### src/rtl/frame_tx_pkg.sv
// ============================================================================
// Module      : frame_tx_pkg
// Description : Shared state encoding and default sizing for the frame
//               transmitter.
// Revision    : 1.0 - initial release
// ============================================================================
`default_nettype none

package frame_tx_pkg;

    localparam int WIDTH_DEF        = 11;
    localparam int CLKS_PER_BIT_DEF = 16;

    typedef enum logic [1:0] {
        IDLE  = 2'd0,
        REQ   = 2'd1,
        LOAD  = 2'd2,
        SHIFT = 2'd3
    } state_e;

endpackage

`default_nettype wire

### src/rtl/frame_tx_bit_timer.sv
// ============================================================================
// Module      : bit_timer
// Description : Free-running cycle counter that ticks once every CLKS_PER_BIT
//               cycles while run is high and restarts when run drops.
// Revision    : 1.0 - initial release
// ============================================================================
`default_nettype none

module bit_timer
    import frame_tx_pkg::*;
#(
    parameter int CLKS_PER_BIT = CLKS_PER_BIT_DEF
) (
    input  logic clk,
    input  logic reset,
    input  logic run,
    output logic tick
);

    localparam int CNT_W = $clog2(CLKS_PER_BIT);

    logic [CNT_W-1:0] cnt_q;
    logic [CNT_W-1:0] cnt_d;

    assign tick = run && (cnt_q == CNT_W'(CLKS_PER_BIT - 1));

    // Clearing on tick keeps the count inside 0..CLKS_PER_BIT-1 with no wrap.
    always_comb begin
        cnt_d = '0;
        if (run && !tick) begin
            cnt_d = cnt_q + 1'b1;
        end
    end

    always_ff @(posedge clk) begin
        if (reset) begin
            cnt_q <= '0;
        end else begin
            cnt_q <= cnt_d;
        end
    end

endmodule

`default_nettype wire

### src/rtl/frame_tx.sv
// ============================================================================
// Module      : frame_tx
// Description : Pulls one word from an upstream queue and shifts it out LSB
//               first, each bit held CLKS_PER_BIT cycles; line idles high.
// Revision    : 1.0 - initial release
// ============================================================================
`default_nettype none

module frame_tx
    import frame_tx_pkg::*;
#(
    parameter int WIDTH        = WIDTH_DEF,
    parameter int CLKS_PER_BIT = CLKS_PER_BIT_DEF
) (
    input  logic             clk,
    input  logic             reset,
    input  logic             enable,
    input  logic             empty,
    input  logic [WIDTH-1:0] q_in,
    output logic             dequeue,
    output logic             tx,
    output logic             busy,
    output logic             frame_done
);

    localparam int BIT_W = $clog2(WIDTH + 1);

    state_e             state_q, state_d;
    logic [WIDTH-1:0]   shreg_q, shreg_d;
    logic [BIT_W-1:0]   bitcnt_q, bitcnt_d;
    logic               done_d;
    logic               tick;

    bit_timer #(
        .CLKS_PER_BIT (CLKS_PER_BIT)
    ) u_bit_timer (
        .clk   (clk),
        .reset (reset),
        .run   (state_q == SHIFT),
        .tick  (tick)
    );

    always_comb begin
        state_d  = state_q;
        shreg_d  = shreg_q;
        bitcnt_d = bitcnt_q;
        done_d   = 1'b0;
        case (state_q)
            IDLE: begin
                if (enable && !empty) begin
                    state_d = REQ;
                end
            end
            REQ: begin
                state_d = LOAD;
            end
            // The queue presents the dequeued word one edge after the strobe.
            LOAD: begin
                shreg_d  = q_in;
                bitcnt_d = '0;
                state_d  = SHIFT;
            end
            SHIFT: begin
                if (tick) begin
                    shreg_d = shreg_q >> 1;
                    if (bitcnt_q == BIT_W'(WIDTH - 1)) begin
                        bitcnt_d = '0;
                        done_d   = 1'b1;
                        state_d  = IDLE;
                    end else begin
                        bitcnt_d = bitcnt_q + 1'b1;
                    end
                end
            end
            default: begin
                state_d = IDLE;
            end
        endcase
    end

    // Outputs are registered from the next-state values so they line up
    // with the state they describe.
    always_ff @(posedge clk) begin
        if (reset) begin
            state_q    <= IDLE;
            shreg_q    <= '0;
            bitcnt_q   <= '0;
            tx         <= 1'b1;
            dequeue    <= 1'b0;
            busy       <= 1'b0;
            frame_done <= 1'b0;
        end else begin
            state_q    <= state_d;
            shreg_q    <= shreg_d;
            bitcnt_q   <= bitcnt_d;
            tx         <= (state_d == SHIFT) ? shreg_d[0] : 1'b1;
            dequeue    <= (state_d == REQ);
            busy       <= (state_d != IDLE);
            frame_done <= done_d;
        end
    end

endmodule

`default_nettype wire
### config.mk
export PLATFORM = ihp-sg13g2
export DESIGN_NAME = frame_tx
export DESIGN_NICKNAME = d
export VERILOG_FILES = /design/src/rtl/frame_tx_pkg.sv /design/src/rtl/frame_tx_bit_timer.sv /design/src/rtl/frame_tx.sv
export SDC_FILE = /design/constraint.sdc
export NUM_CORES = 1
export LEC_CHECK = 0
export BUFFER_PORTS_ARGS = -buffer_cell sg13g2_buf_2
export CELL_PAD_IN_SITES_DETAIL_PLACEMENT = 0
export CELL_PAD_IN_SITES_GLOBAL_PLACEMENT = 1
export CORE_UTILIZATION = 44
export CTS_CLUSTER_DIAMETER = 30
export DETAILED_ROUTE_END_ITERATION = 8
export PLACE_DENSITY = 0.83
export RECOVER_POWER = 100
export REMOVE_ABC_BUFFERS = 1
export SYNTH_ARGS = -nofsm -noshare
export SYNTH_HDL_FRONTEND = slang
export SYNTH_SLANG_ARGS = --single-unit
### constraint.sdc
create_clock -name clk -period 1.26 [get_ports clk]
set_input_delay 0.189 -clock clk [delete_from_list [all_inputs] [get_ports clk]]
set_output_delay 0.189 -clock clk [all_outputs]
set_load 0.03 [all_outputs]
==> results.md, run 1 <==
- Counting distinct cell types in the post-synthesis netlist gives 24.
- The floorplan step defined a die boundary enclosing 11180 sq um.
- The minimum setup slack among reg-to-reg paths is 0.17 ns.
- The register area share after synthesis is 55.60%.
- The height of the die is 105.8 um.
- The number of antenna cells inserted is 0.
- At the pin with the least slew margin, the transition time is 0.1715 ns.
- Clock latency on the worst-skew pair, taken at its later pin, is 0.19 ns.
- The worst path meets setup with 0.1695 ns of slack.
- The largest net degree at the start of global routing is 9.
- The pre-CTS setup slack is 0.1769 ns.
- The count of max-cap constraint violations is 0.
- The startpoint identified for the worst hold timing path is reset.
- Across the VDD grid, the largest voltage drop is 4948 uV.
- The worst flop-to-flop path startpoint is u_bit_timer.cnt_q[0].
- The remaining max-slew budget at the tightest pin is 93.16%.
- The total power divided by cell area is 601.9 nW/um^2.
- The endpoint of the most critical register-to-register path is shreg_q[8].
- The critical path data required time is 1.34 ns.
- Setup violations remaining at the end of the flow were counted as 0.
- The worst-case clock buffer depth is 2.
- Post-CTS timing repair inserted 0 buffers for setup.
- The number of iterations in the first detailed-routing pass is 4.
- The commonest cells after synthesis are nor2_1 (26), dfrbpq_1 (25), nor3_1 (13), o21ai_1 (13), nand3_1 (8).
- The cell at the root of the clock tree is buf_4.
- The via count of the first global-routing pass is 1009.
- The count of clock tree sinks is 25.
- The most common cell in the netlist is nor2_1.
- The final estimated routing congestion in global placement is 0.4550.
- The critical path goes through and4_1 -> nand3_1 -> buf_1 -> nor2_1 -> nor3_1.
- The detail-routed via count per cell is 5.314.
- The CTS buffer count is 5.
- The number of well taps is 0.
- The average size of a mapped cell is 16.56 sq um.
- The floorplan has 18 rows.
- The number of max-fanout violations in the final report is 0.
- The sink of the worst hold path is bitcnt_q[1].
- For the worst setup path, the data arrival time is 1.17 ns.
- The total of cells resized after clock tree synthesis is 0.
- The fraction of final layout cells sized beyond drive strength 1 is 11.35%.
- The share of total power dissipated in sequential elements is 72.3%.
- The peak per-stage delay on the critical path is 0.24 ns.
- The Metal4 routed wirelength is 97 um.
- Compared with the post-synthesis result, the final layout area differs by 18.37%.
- The number of antenna violations at the first check in global routing is 0.
- The deepest level of the CTS H-tree is 2.
- Measured along the x axis, the die boundary spans 105.8 um.
- The final critical-path required period is 1.091 ns.
- The clock tree from TritonCTS is done.
- Summed over all nets, wire length on Metal3 after detailed routing comes to 1555 um.
- Yosys attributes the largest share of cell area to dfrbpq_1 (56%), nor2_1 (8.6%), nor3_1 (5.4%).
- The first global-routing pass estimated 5889 um of wire.
- The total internal power is 1.315 mW.
- Per report_power, the combinational group accounts for 6.9% of the total.
- The clock edge transition at the registers on the reported setup and hold paths is 0.05 ns.
- For this run, the post-layout net count is 199.
- The worst-case reg-to-reg path depth is 5.
- The number of inserted filler cells in the final layout is 289.
- The slowest stage of the critical path belongs to the cell dfrbpq_1.
- The worst hold path passes through 2 cells.
- The clock group share of total power is 20.8%.
- The net switching power figure is 254.3 uW.
- The setup total negative slack is 0 ns.
- The final count of hold timing violations is 0.
- The switching portion of total power is 16.20%.
- The core region is 4768 sq um.
- The Metal2 wire length is 1793 um.
- The initial core utilization is 46.19%.
- In the synthesized netlist the dominant register cell turns out to be dfrbpq_1.
- The number of slew-limit violations in the final report is 0.
- After clock tree synthesis, the flow added hold-fix buffers numbering 0.
- Synthesis inferred 25 register bits.
- The run finished with clean final reports.
- The worst setup skew after layout is 0.003518 ns.
- The startpoint kind of the worst setup timing path is a flop.
- Dividing the final minimum period by the clock period gives 86.55%.
- Static timing analysis puts the maximum clock frequency at 0.9170 GHz.
- During I/O placement, the number of pins put on the boundary was 19.
- After legalization and detailed placement, the total HPWL measured 2682 um.
- Setup repair after global routing left no endpoint under its margin.
- Synthesis produced 133 cells.
- For this run, the number of Yosys warnings is 1.
- The combined global-route utilization of all metal layers is 4.889%.
- The detailed router finished its first iteration with 76 violations.
- The total via count in the routed design is 983.
- In the routed design, unresolved DRC markers number 0.
- The number of I/O port buffers is 18.
- The total overflow left after global routing is 0.
- Summed over all instances, the cell type with the most area after synthesis is dfrbpq_1.
- The critical path endpoint category is a flop.
- The wire length reported by the detailed router is 3446 um.
- The sum of internal, switching and leakage power is 1.569 mW.
- The worst hold-check path type is primary input to flop.
- The analysis attributes to cell leakage a power of 139.7 nW.
- The routed wire length per instance is 18.63 um.
- Summing every instance area after synthesis gives 2203 sq um.
- The share of synthesized area in the top cell type comes to 55.60%.
- Of all nets on the critical path, the largest fanout is 8.
- The class of the most critical setup path is flop to flop.
- The detail route stage leaves a number of antenna-violating nets equal to 0.
-- cell usage in the layout (no fill, tap or decap), drive strengths merged --
| master | instances |
|---|---|
| a22oi | 2 |
| xor2 | 2 |
| nor2 | 27 |
| tiehi | 25 |
| nor2b | 2 |
| nor3 | 13 |
| and4 | 3 |
| nand4 | 5 |
| nand3 | 8 |
| nand2b | 4 |
| o21ai | 13 |
| xnor2 | 2 |
| dfrbpq | 25 |
| nand2 | 5 |
| a21o | 1 |
| buf | 32 |
| and3 | 1 |
| inv | 10 |
| a21oi | 5 |
-- power groups by stage --
stage | Clock (mW) | Sequential, mW | Combinational, mW
floorplan | 0 | 1.16 | 0.0560
global placement | 0 | 1.15 | 0.108
detailed placement | 0 | 1.15 | 0.109
CTS | 0.344 | 1.14 | 0.109
global route | 0.379 | 1.14 | 0.124
finish | 0.326 | 1.14 | 0.108
-- flip-flops by register name (all words and copies together) (netlist names) --
register	flops
busy	1
dequeue	1
frame_done	1
state_q	2
shreg_q	11
tx	1
bitcnt_q	4
u_bit_timer.cnt_q	4
-- kinds of logic after synthesis --
kind of cell | count (synthesis) | synth area share (%)
compound gates | 21 | 9.223
xor+xnor | 4 | 2.636
flops | 25 | 55.60
simple gates | 68 | 26.85
buf+inv | 14 | 5.354
other cells | 1 | 0.3295
-- cell type report --
| cell class | count | area, sq um | area share [%] |
|---|---|---|---|
| clock inverters | 3 | 16.33 | 0.6263 |
| repair buffers | 27 | 221.4 | 8.490 |
| inverters | 7 | 38.10 | 1.461 |
| flip-flops and latches | 25 | 1225 | 46.97 |
| clock buffers | 5 | 72.58 | 2.784 |
| multi-input cells | 93 | 852.8 | 32.71 |
| tie cells | 25 | 181.4 | 6.959 |
-- worst max path at each step --
stage | start | to
2_1_floorplan | u_bit_timer.cnt_q[1] | busy
3_3_place_gp | u_bit_timer.cnt_q[0] | shreg_q[8]
3_5_place_dp | u_bit_timer.cnt_q[0] | shreg_q[6]
4_1_cts | u_bit_timer.cnt_q[0] | shreg_q[8]
5_1_grt | u_bit_timer.cnt_q[0] | shreg_q[8]
6_report | u_bit_timer.cnt_q[0] | shreg_q[8]
-- metal layers --
metal   up-vias  GRT usage, %  share of wire, %
Metal1      550             -                 -
Metal2      416         12.06                52
Metal3       17         7.980                45
Metal4        0             0               2.8
Metal5        -             0                 0
-- per-stage QoR --
step	cell area, sq um	std cells	util, %	hold WS, ns
final	2607	185	54.68	0.1604
after global routing	2607	185	54.68	0.1522
after CTS	2615	185	54.83	0.1525
after detailed placement	2526	177	52.97	0.2998
after global placement	2526	177	52.97	0.2976
after floorplan	2297	150	-	0.2417
-- critical path, delay by kind of cell, from the launching register on --
| family | cells | cell delay, ns |
|---|---|---|
| flops | 1 | 0.24 |
| buf+inv | 1 | 0.18 |
| simple gates | 4 | 0.55 |
(Power assumes the default switching activity.)
==> run 2, diff against run 1 <==
--- a/config.mk
+++ b/config.mk
@@ -10,6 +10,6 @@
 export CELL_PAD_IN_SITES_GLOBAL_PLACEMENT = 1
-export CORE_UTILIZATION = 44
+export CORE_UTILIZATION = 38
 export CTS_CLUSTER_DIAMETER = 30
 export DETAILED_ROUTE_END_ITERATION = 8
-export PLACE_DENSITY = 0.83
+export PLACE_DENSITY = 0.74
 export RECOVER_POWER = 100
--- a/constraint.sdc
+++ b/constraint.sdc
@@ -3,2 +3,2 @@
 set_output_delay 0.189 -clock clk [all_outputs]
-set_load 0.03 [all_outputs]
+set_load 0.01 [all_outputs]
==> results.md, run 2 (synthesis results as in run 1) <==
- The measured slew at the worst slew-check pin came to 0.1898 ns (was 0.1715 ns).
- The largest register by flop count is shreg_q (unchanged).
- Largest registers: shreg_q x11, bitcnt_q x4, u_bit_timer.cnt_q x4 (unchanged).
- The wire length reported by the detailed router was 3546 um (was 3446 um).
- The fmax came to 0.9630 GHz (was 0.9170 GHz).
- The flip-flop count of the largest register after layout is 11 (unchanged).
- The worst-case clock buffer depth was 2 (unchanged).
- The largest net degree at the start of global routing is 9 (unchanged).
- The count of clock tree sinks is 25 (unchanged).
- The cell at the root of the clock tree is buf_4 (unchanged).
- The total power divided by cell area came to 597.8 nW/um^2 (was 601.9 nW/um^2).
- The deepest level of the CTS H-tree came to 2 (unchanged).
- The number of DRC markers after the initial detailed-route iteration came to 71 (was 76).
- The number of iterations in the first detailed-routing pass is 4 (unchanged).
- The setup total negative slack is 0 ns (unchanged).
- The CTS buffer count came to 5 (unchanged).
- The maximum VDD drop is 3872 uV (was 4948 uV).
- The number of well taps is 0 (unchanged).
- CP cell instances: nand4_1 -> a21oi_2 -> buf_1 -> nor2_1 -> nor3_1 (was and4_1 -> nand3_1 -> buf_1 -> nor2_1 -> nor3_1).
- The critical path endpoint category was a flop (unchanged).
- The number of antenna violations at the first check in global routing is 0 (unchanged).
- The number of antenna cells inserted came to 0 (unchanged).
- The worst setup skew after layout was 0.004879 ns (was 0.003518 ns).
- The height of the die was 111.1 um (was 105.8 um).
- The static leakage was 180.1 nW (was 139.7 nW).
- The peak per-stage delay on the critical path is 0.25 ns (was 0.24 ns).
- The fraction of final layout cells sized beyond drive strength 1 was 10.75% (was 11.35%).
- The worst hold-check path type is primary input to flop (unchanged).
- The final count of hold timing violations is 0 (unchanged).
- The initial core utilization came to 40.44% (was 46.19%).
- The final estimated routing congestion in global placement is 0.4682 (was 0.4550).
- The arrival time of data at the critical path endpoint came to 1.10 ns (was 1.17 ns).
- The total length of routed Metal3 wires is 1520 um (was 1555 um).
- Unrepaired setup endpoints after global routing: no (unchanged).
- The number of slew-limit violations in the final report is 0 (unchanged).
- The final setup violation count is 0 (unchanged).
- The total number of nets in the final design was 200 (was 199).
- The number of I/O port buffers is 18 (unchanged).
- The number of nets with antenna violations after detailed routing came to 0 (unchanged).
- The Metal4 routed wirelength is 112 um (was 97 um).
- Commonest cells after routing, fill and taps aside: nor2_1 (27), dfrbpq_1 (25), tiehi (25) (was nor2_1 (26), dfrbpq_1 (25), tiehi (25)).
- The sum of internal, switching and leakage power was 1.561 mW (was 1.569 mW).
- The die width is 111.1 um (was 105.8 um).
- The post-placement cell count is 178 (was 177).
- The total via count in the routed design is 989 (was 983).
- The critical path data required time came to 1.32 ns (was 1.34 ns).
- The Metal2 wire length came to 1913 um (was 1793 um).
- The startpoint kind of the worst setup timing path is a flop (unchanged).
- The total number of placement rows is 19 (was 18).
- The family with the most delay on the worst path is simple AND/OR/NAND/NOR gates (unchanged).
- The final period utilization came to 82.42% (was 86.55%).
- The core outline area was 5447 sq um (was 4768 sq um).
- The number of max-fanout violations in the final report is 0 (unchanged).
- The final critical-path required period was 1.038 ns (was 1.091 ns).
- The first-pass GRT wire length was 6062 um (was 5889 um).
- The buffers plus inverters on the worst setup path is 1 (unchanged).
- The synthesis-to-finish area growth is 18.53% (was 18.37%).
- The clock edge transition at the registers on the reported setup and hold paths was 0.05 ns (about the same).
- The routed wire length per instance came to 19.06 um (was 18.63 um).
- The clock tree from TritonCTS was done (unchanged).
- The number of remaining DRC errors came to 0 (unchanged).
- The detail-routed via count per cell was 5.317 (was 5.314).
- The remaining max-slew budget at the tightest pin is 92.43% (was 93.16%).
- The post-CTS setup-driven buffer insertion count is 0 (unchanged).
- The via count of the first global-routing pass was 1003 (was 1009).
- The count of placed standard cells in the final layout, fillers left out is 186 (was 185).
- The combined global-route utilization of all metal layers is 4.450% (was 4.889%).
- The slowest cell on the critical path was dfrbpq_1 (unchanged).
- The class of the most critical setup path is flop to flop (unchanged).
- The half-perimeter wire length of the detailed placement result is 2873 um (was 2682 um).
- Status: finished, final reports clean (unchanged).
- The total of cells resized after clock tree synthesis is 0 (unchanged).
- The boundary pin count came to 19 (unchanged).
- The count of max-cap constraint violations is 0 (unchanged).
- The die area is 12350 sq um (was 11180 sq um).
- The largest driver fanout on the critical path is 8 (unchanged).
- The most common cell after layout, fill and taps aside is nor2_1 (unchanged).
- The global route total overflow was 0 (unchanged).
- The post-route cell area was 2611 sq um (was 2607 sq um).
- The later-pin clock latency in the skew report is 0.19 ns (about the same).
- The count of hold buffers inserted by post-cts repair came to 0 (unchanged).
- The total cell area at the placement stage was 2533 sq um (was 2526 sq um).
[run 2: cell types whose count changed in the layout (fill, tap and decap cells not counted)]
| cell | delta |
|---|---|
| nor2_1 | +1 |
| buf_1 | +1 |
| nor2_2 | -1 |
[run 2: final cells by class]
cell class | count | area (sq um)
fill | 358 | 2836
multi-input combinational | 93 | 849.1
tie | 25 | 181.4
inverter | 7 | 38.10
clock inverter | 3 | 16.33
sequential | 25 | 1225
timing repair buffer | 28 | 228.6
clock buffer | 5 | 72.58
[run 2: per-stage QoR]
| step | setup WS (ns) | hold slack (ns) | util [%] |
|---|---|---|---|
| after floorplan | 0.2087 | 0.2417 | - |
| after global placement | 0.2612 | 0.2986 | 46.50 |
| after detailed placement | 0.2187 | 0.3002 | 46.50 |
| after CTS | 0.1961 | 0.1736 | 48.13 |
| after global routing | 0.07192 | 0.1672 | 47.93 |
| final | 0.2216 | 0.1703 | 47.93 |
[run 2: where the power goes]
part | internal, mW | switching, mW
clock network | 0.154 | 0.170
logic | 0.0395 | 0.0597
registers | 1.12 | 0.0172
[run 2: final timing paths]
path | startpoint | end | slack, ns | cells past startpoint
worst max register to register | u_bit_timer.cnt_q[0] | shreg_q[6] | 0.22 | 5
worst max-delay path | u_bit_timer.cnt_q[0] | shreg_q[6] | 0.22 | 5
worst min register to register | shreg_q[5] | shreg_q[5] | 0.31 | 2
worst min-delay path | reset | frame_done | 0.17 | 2
[run 2: routing by layer]
metal	vias up	part of all wire (%)	global-route usage, %
Metal1	552	-	-
Metal2	412	54	11.67
Metal3	25	43	6.575
Metal4	0	3.2	0.2334
Metal5	-	0	0
==> run 3, diff against run 2 <==
- ABC_AREA: not set -> 1
- PLACE_DENSITY: 0.74 -> 0.77
- clock period: 1.26 -> 0.9 ns (I/O delays scaled with it)
==> results.md, run 3 <==
- Status: complete, but fails checks (was finished, final reports clean).
- The final reports fail on setup timing.
- The instance count of the mapped netlist is 170 (was 133).
- Largest registers: shreg_q x11, bitcnt_q x4, u_bit_timer.cnt_q x4 (unchanged).
- The endpoint of the most critical register-to-register path is shreg_q[4] (was shreg_q[6]).
- The flip-flop count of the largest register after layout is 11 (unchanged).
- The startpoint kind of the worst setup timing path is a flop (unchanged).
- The critical path endpoint category was a flop (unchanged).
- The number of antenna cells inserted is 0 (unchanged).
- The number of max-fanout violations in the final report is 0 (unchanged).
- The largest driver fanout on the critical path is 6 (was 8).
- The clock edge transition at the registers on the reported setup and hold paths is 0.05 ns (about the same).
- The total internal power came to 1.951 mW (was 1.314 mW).
- The combined global-route utilization of all metal layers is 4.948% (was 4.450%).
- The minimum setup slack among reg-to-reg paths is -0.04 ns (was 0.22 ns).
- The share of total power in combinational logic is 12.0% (was 6.4%).
- The fraction of final layout cells sized beyond drive strength 1 was 20.97% (was 10.75%).
- The final critical-path required period is 0.9413 ns (was 1.038 ns).
- The total power divided by cell area is 765.4 nW/um^2 (was 597.8 nW/um^2).
- The global route total overflow is 0 (unchanged).
- The measured slew at the worst slew-check pin is 0.1735 ns (was 0.1898 ns).
- The static leakage is 184.9 nW (was 180.1 nW).
- The post-synth design cell area is 2417 sq um (was 2203 sq um).
- The total cell area at the placement stage is 2947 sq um (was 2533 sq um).
- The register area share after synthesis was 50.68% (was 55.60%).
- The die width is 114.8 um (was 111.1 um).
- The via count of the first global-routing pass is 1207 (was 1003).
- The number of inserted filler cells in the final layout is 391 (was 358).
- The worst hold-check path type was primary input to flop (unchanged).
- The largest register by flop count is shreg_q (unchanged).
- The routed wire length per instance is 17.35 um (was 19.06 um).
- The boundary pin count is 19 (unchanged).
- The number of nets with antenna violations after detailed routing is 0 (unchanged).
- The first-pass GRT wire length is 7113 um (was 6062 um).
- The number of synthesis warnings came to 1 (unchanged).
- The worst-case reg-to-reg path depth is 10 (was 5).
- The critical path data required time is 0.98 ns (was 1.32 ns).
- The average size of a mapped cell was 14.22 sq um (was 16.56 sq um).
- The number of remaining DRC errors was 0 (unchanged).
- The half-perimeter wire length of the detailed placement result is 3326 um (was 2873 um).
- The clock tree from TritonCTS is done (unchanged).
- The sink of the worst hold path is shreg_q[10] (was frame_done).
- The count of distinct cell types in the synthesized netlist is 23 (was 24).
- The net switching power figure came to 427.5 uW (was 246.6 uW).
- The remaining max-slew budget at the tightest pin was 93.08% (was 92.43%).
- The worst-case clock buffer depth is 2 (unchanged).
- The count of hold buffers inserted by post-cts repair is 0 (unchanged).
- The wire length reported by the detailed router is 4304 um (was 3546 um).
- The number of DRC markers after the initial detailed-route iteration is 57 (was 71).
- The area share of the largest cell type after synthesis is 50.68% (was 55.60%).
- The most common cell after layout, fill and taps aside is nand2_1 (was nor2_1).
- The most common cell in the netlist is nand2_1 (was nor2_1).
- The total number of placement rows is 20 (was 19).
- The maximum VDD drop is 3291 uV (was 3872 uV).
- The source of the worst hold timing path is q_in[10] (was reset).
- The final count of hold timing violations came to 0 (unchanged).
- The switching portion of total power is 17.97% (was 15.80%).
- The sequential share of power is 68.4% (was 72.9%).
- The post-route cell area came to 3108 sq um (was 2611 sq um).
- The number of iterations in the first detailed-routing pass came to 5 (was 4).
- The detail-routed via count per cell is 4.794 (was 5.317).
- The total number of nets in the final design is 262 (was 200).
- The clock group share of total power is 19.6% (was 20.7%).
- The CTS buffer count is 5 (unchanged).
- The core outline area came to 5988 sq um (was 5447 sq um).
- The synthesis-to-finish area growth is 28.60% (was 18.53%).
- The count of max-cap constraint violations is 0 (unchanged).
- The number of I/O port buffers is 18 (unchanged).
- The count of clock tree sinks is 25 (unchanged).
- The worst flop-to-flop path startpoint was u_bit_timer.cnt_q[0] (unchanged).
- Most common library cells after synthesis: nand2_1 (46), dfrbpq_1 (25), nor2_1 (20), inv_1 (13), nor2b_1 (10) (was nor2_1 (26), dfrbpq_1 (25), nor3_1 (13), o21ai_1 (13), nand3_1 (8)).
- The final period utilization is 104.6% (was 82.42%).
- The deepest level of the CTS H-tree is 2 (unchanged).
- The most frequently used flop master after synthesis is dfrbpq_1 (unchanged).
- The fmax is 1.062 GHz (was 0.9630 GHz).
- The worst setup skew after layout is 0.003244 ns (was 0.004879 ns).
- The cell at the root of the clock tree is buf_4 (unchanged).
- Commonest cells after routing, fill and taps aside: nand2_1 (45), tiehi (25), dfrbpq_1 (24), buf_1 (24), buf_2 (22) (was nor2_1 (27), dfrbpq_1 (25), tiehi (25)).
- The number of slew-limit violations in the final report is 0 (unchanged).
- The number of antenna violations at the first check in global routing is 0 (unchanged).
- The post-synthesis sequential element count is 25 (unchanged).
- The largest net degree at the start of global routing came to 9 (unchanged).
- The arrival time of data at the critical path endpoint is 1.02 ns (was 1.10 ns).
- The total via count in the routed design was 1189 (was 989).
- The sum of internal, switching and leakage power is 2.379 mW (was 1.561 mW).
- The final estimated routing congestion in global placement is 0.4820 (was 0.4682).
- The post-route worst setup slack is -0.04125 ns (was 0.2216 ns).
- Unrepaired setup endpoints after global routing: yes (was no).
- Leading cell types by total area after synthesis: dfrbpq_1 (51%), nand2_1 (14%), nor2_1 (6.0%) (was dfrbpq_1 (56%), nor2_1 (8.6%), nor3_1 (5.4%)).
- The initial core utilization is 40.36% (was 40.44%).
- The cell type with the largest total area after synthesis is dfrbpq_1 (unchanged).
- The final setup violation count was 15 (was 0).
- The class of the most critical setup path is flop to flop (unchanged).
- The later-pin clock latency in the skew report is 0.19 ns (about the same).
- The height of the die is 114.8 um (was 111.1 um).
- The die area is 13170 sq um (was 12350 sq um).
- The count of cells along the worst hold path is 3 (was 2).
- The number of well taps was 0 (unchanged).
[run 3: repair_timing]
| action | CTS | global route |
|---|---|---|
| pin swaps | 3 | 4 |
| setup buffers | 3 | 3 |
| endpoints found under the setup margin | 11 | 20 |
| endpoints found under the hold margin | 0 | 0 |
| resized for setup | 5 | 6 |
[run 3: through the flow]
step / hold slack [ns] / instances / setup slack, ns / utilization, % / setup TNS (ns)
2_1_floorplan: 0.1877 / 190 / -0.2159 / - / -2.476
3_3_place_gp: 0.2893 / 234 / -0.01524 / 49.21 / -0.04097
3_5_place_dp: 0.2947 / 234 / -0.03478 / 49.21 / -0.1219
4_1_cts: 0.1331 / 245 / -0.04059 / 51.33 / -0.2111
5_1_grt: 0.1378 / 248 / -0.1321 / 51.91 / -2.072
6_report: 0.1330 / 248 / -0.04125 / 51.91 / -0.3543
[run 3: worst max path at each step]
| stage | start | end | slack (ns) | depth (start not counted) |
|---|---|---|---|---|
| floorplan | state_q[1] | busy | -0.22 | 7 |
| global placement | u_bit_timer.cnt_q[1] | shreg_q[7] | -0.02 | 8 |
| detailed placement | u_bit_timer.cnt_q[1] | shreg_q[8] | -0.03 | 8 |
| CTS | u_bit_timer.cnt_q[1] | shreg_q[8] | -0.04 | 8 |
| global route | u_bit_timer.cnt_q[0] | shreg_q[6] | -0.13 | 8 |
| finish | u_bit_timer.cnt_q[0] | shreg_q[4] | -0.04 | 10 |
[run 3: cells by family after synthesis]
group,Yosys count,share of synthesized area [%]
and+or+nand+nor,108,36.79
DFF,25,50.68
buffers and inverters,21,6.381
AOI/OAI and AO/OA,14,5.255
xor gates and xnor gates,1,0.6006
other,1,0.3003
[run 3: area by class of cell]
cell class	count	area (sq um)	share of cell area, %
timing repair buffer	50	450.0	14.48
tie	25	181.4	5.838
sequential	25	1227	39.46
multi-input combinational	123	1061	34.15
clock inverter	3	16.33	0.5254
inverter	17	99.79	3.211
clock buffer	5	72.58	2.335
[run 3: power by group through the flow]
stage / Clock, mW / Combinational (mW) / Sequential, mW
2_1_floorplan: 0 / 0.160 / 1.65
4_1_cts: 0.487 / 0.285 / 1.63
3_5_place_dp: 0 / 0.278 / 1.65
5_1_grt: 0.532 / 0.323 / 1.63
3_3_place_gp: 0 / 0.271 / 1.65
6_report: 0.467 / 0.286 / 1.63
[run 3: routing by layer]
layer	wire length, um	vias to the layer above	GRT usage (%)
Metal3	1765	21	7.369
Metal4	120	0	0
Metal2	2417	492	13.11
Metal5	0	-	0
Metal1	-	676	-
[run 3: critical path, stage by stage, from the launching register on]
cell	delay, ns
dfrbpq_2	0.20
nand2_2	0.06
nor2b_2	0.06
buf_1	0.08
nand2_1	0.07
nand2_2	0.05
nand2_2	0.06
buf_4	0.10
nand2b_1	0.05
nand2_1	0.06
nor2_2	0.05
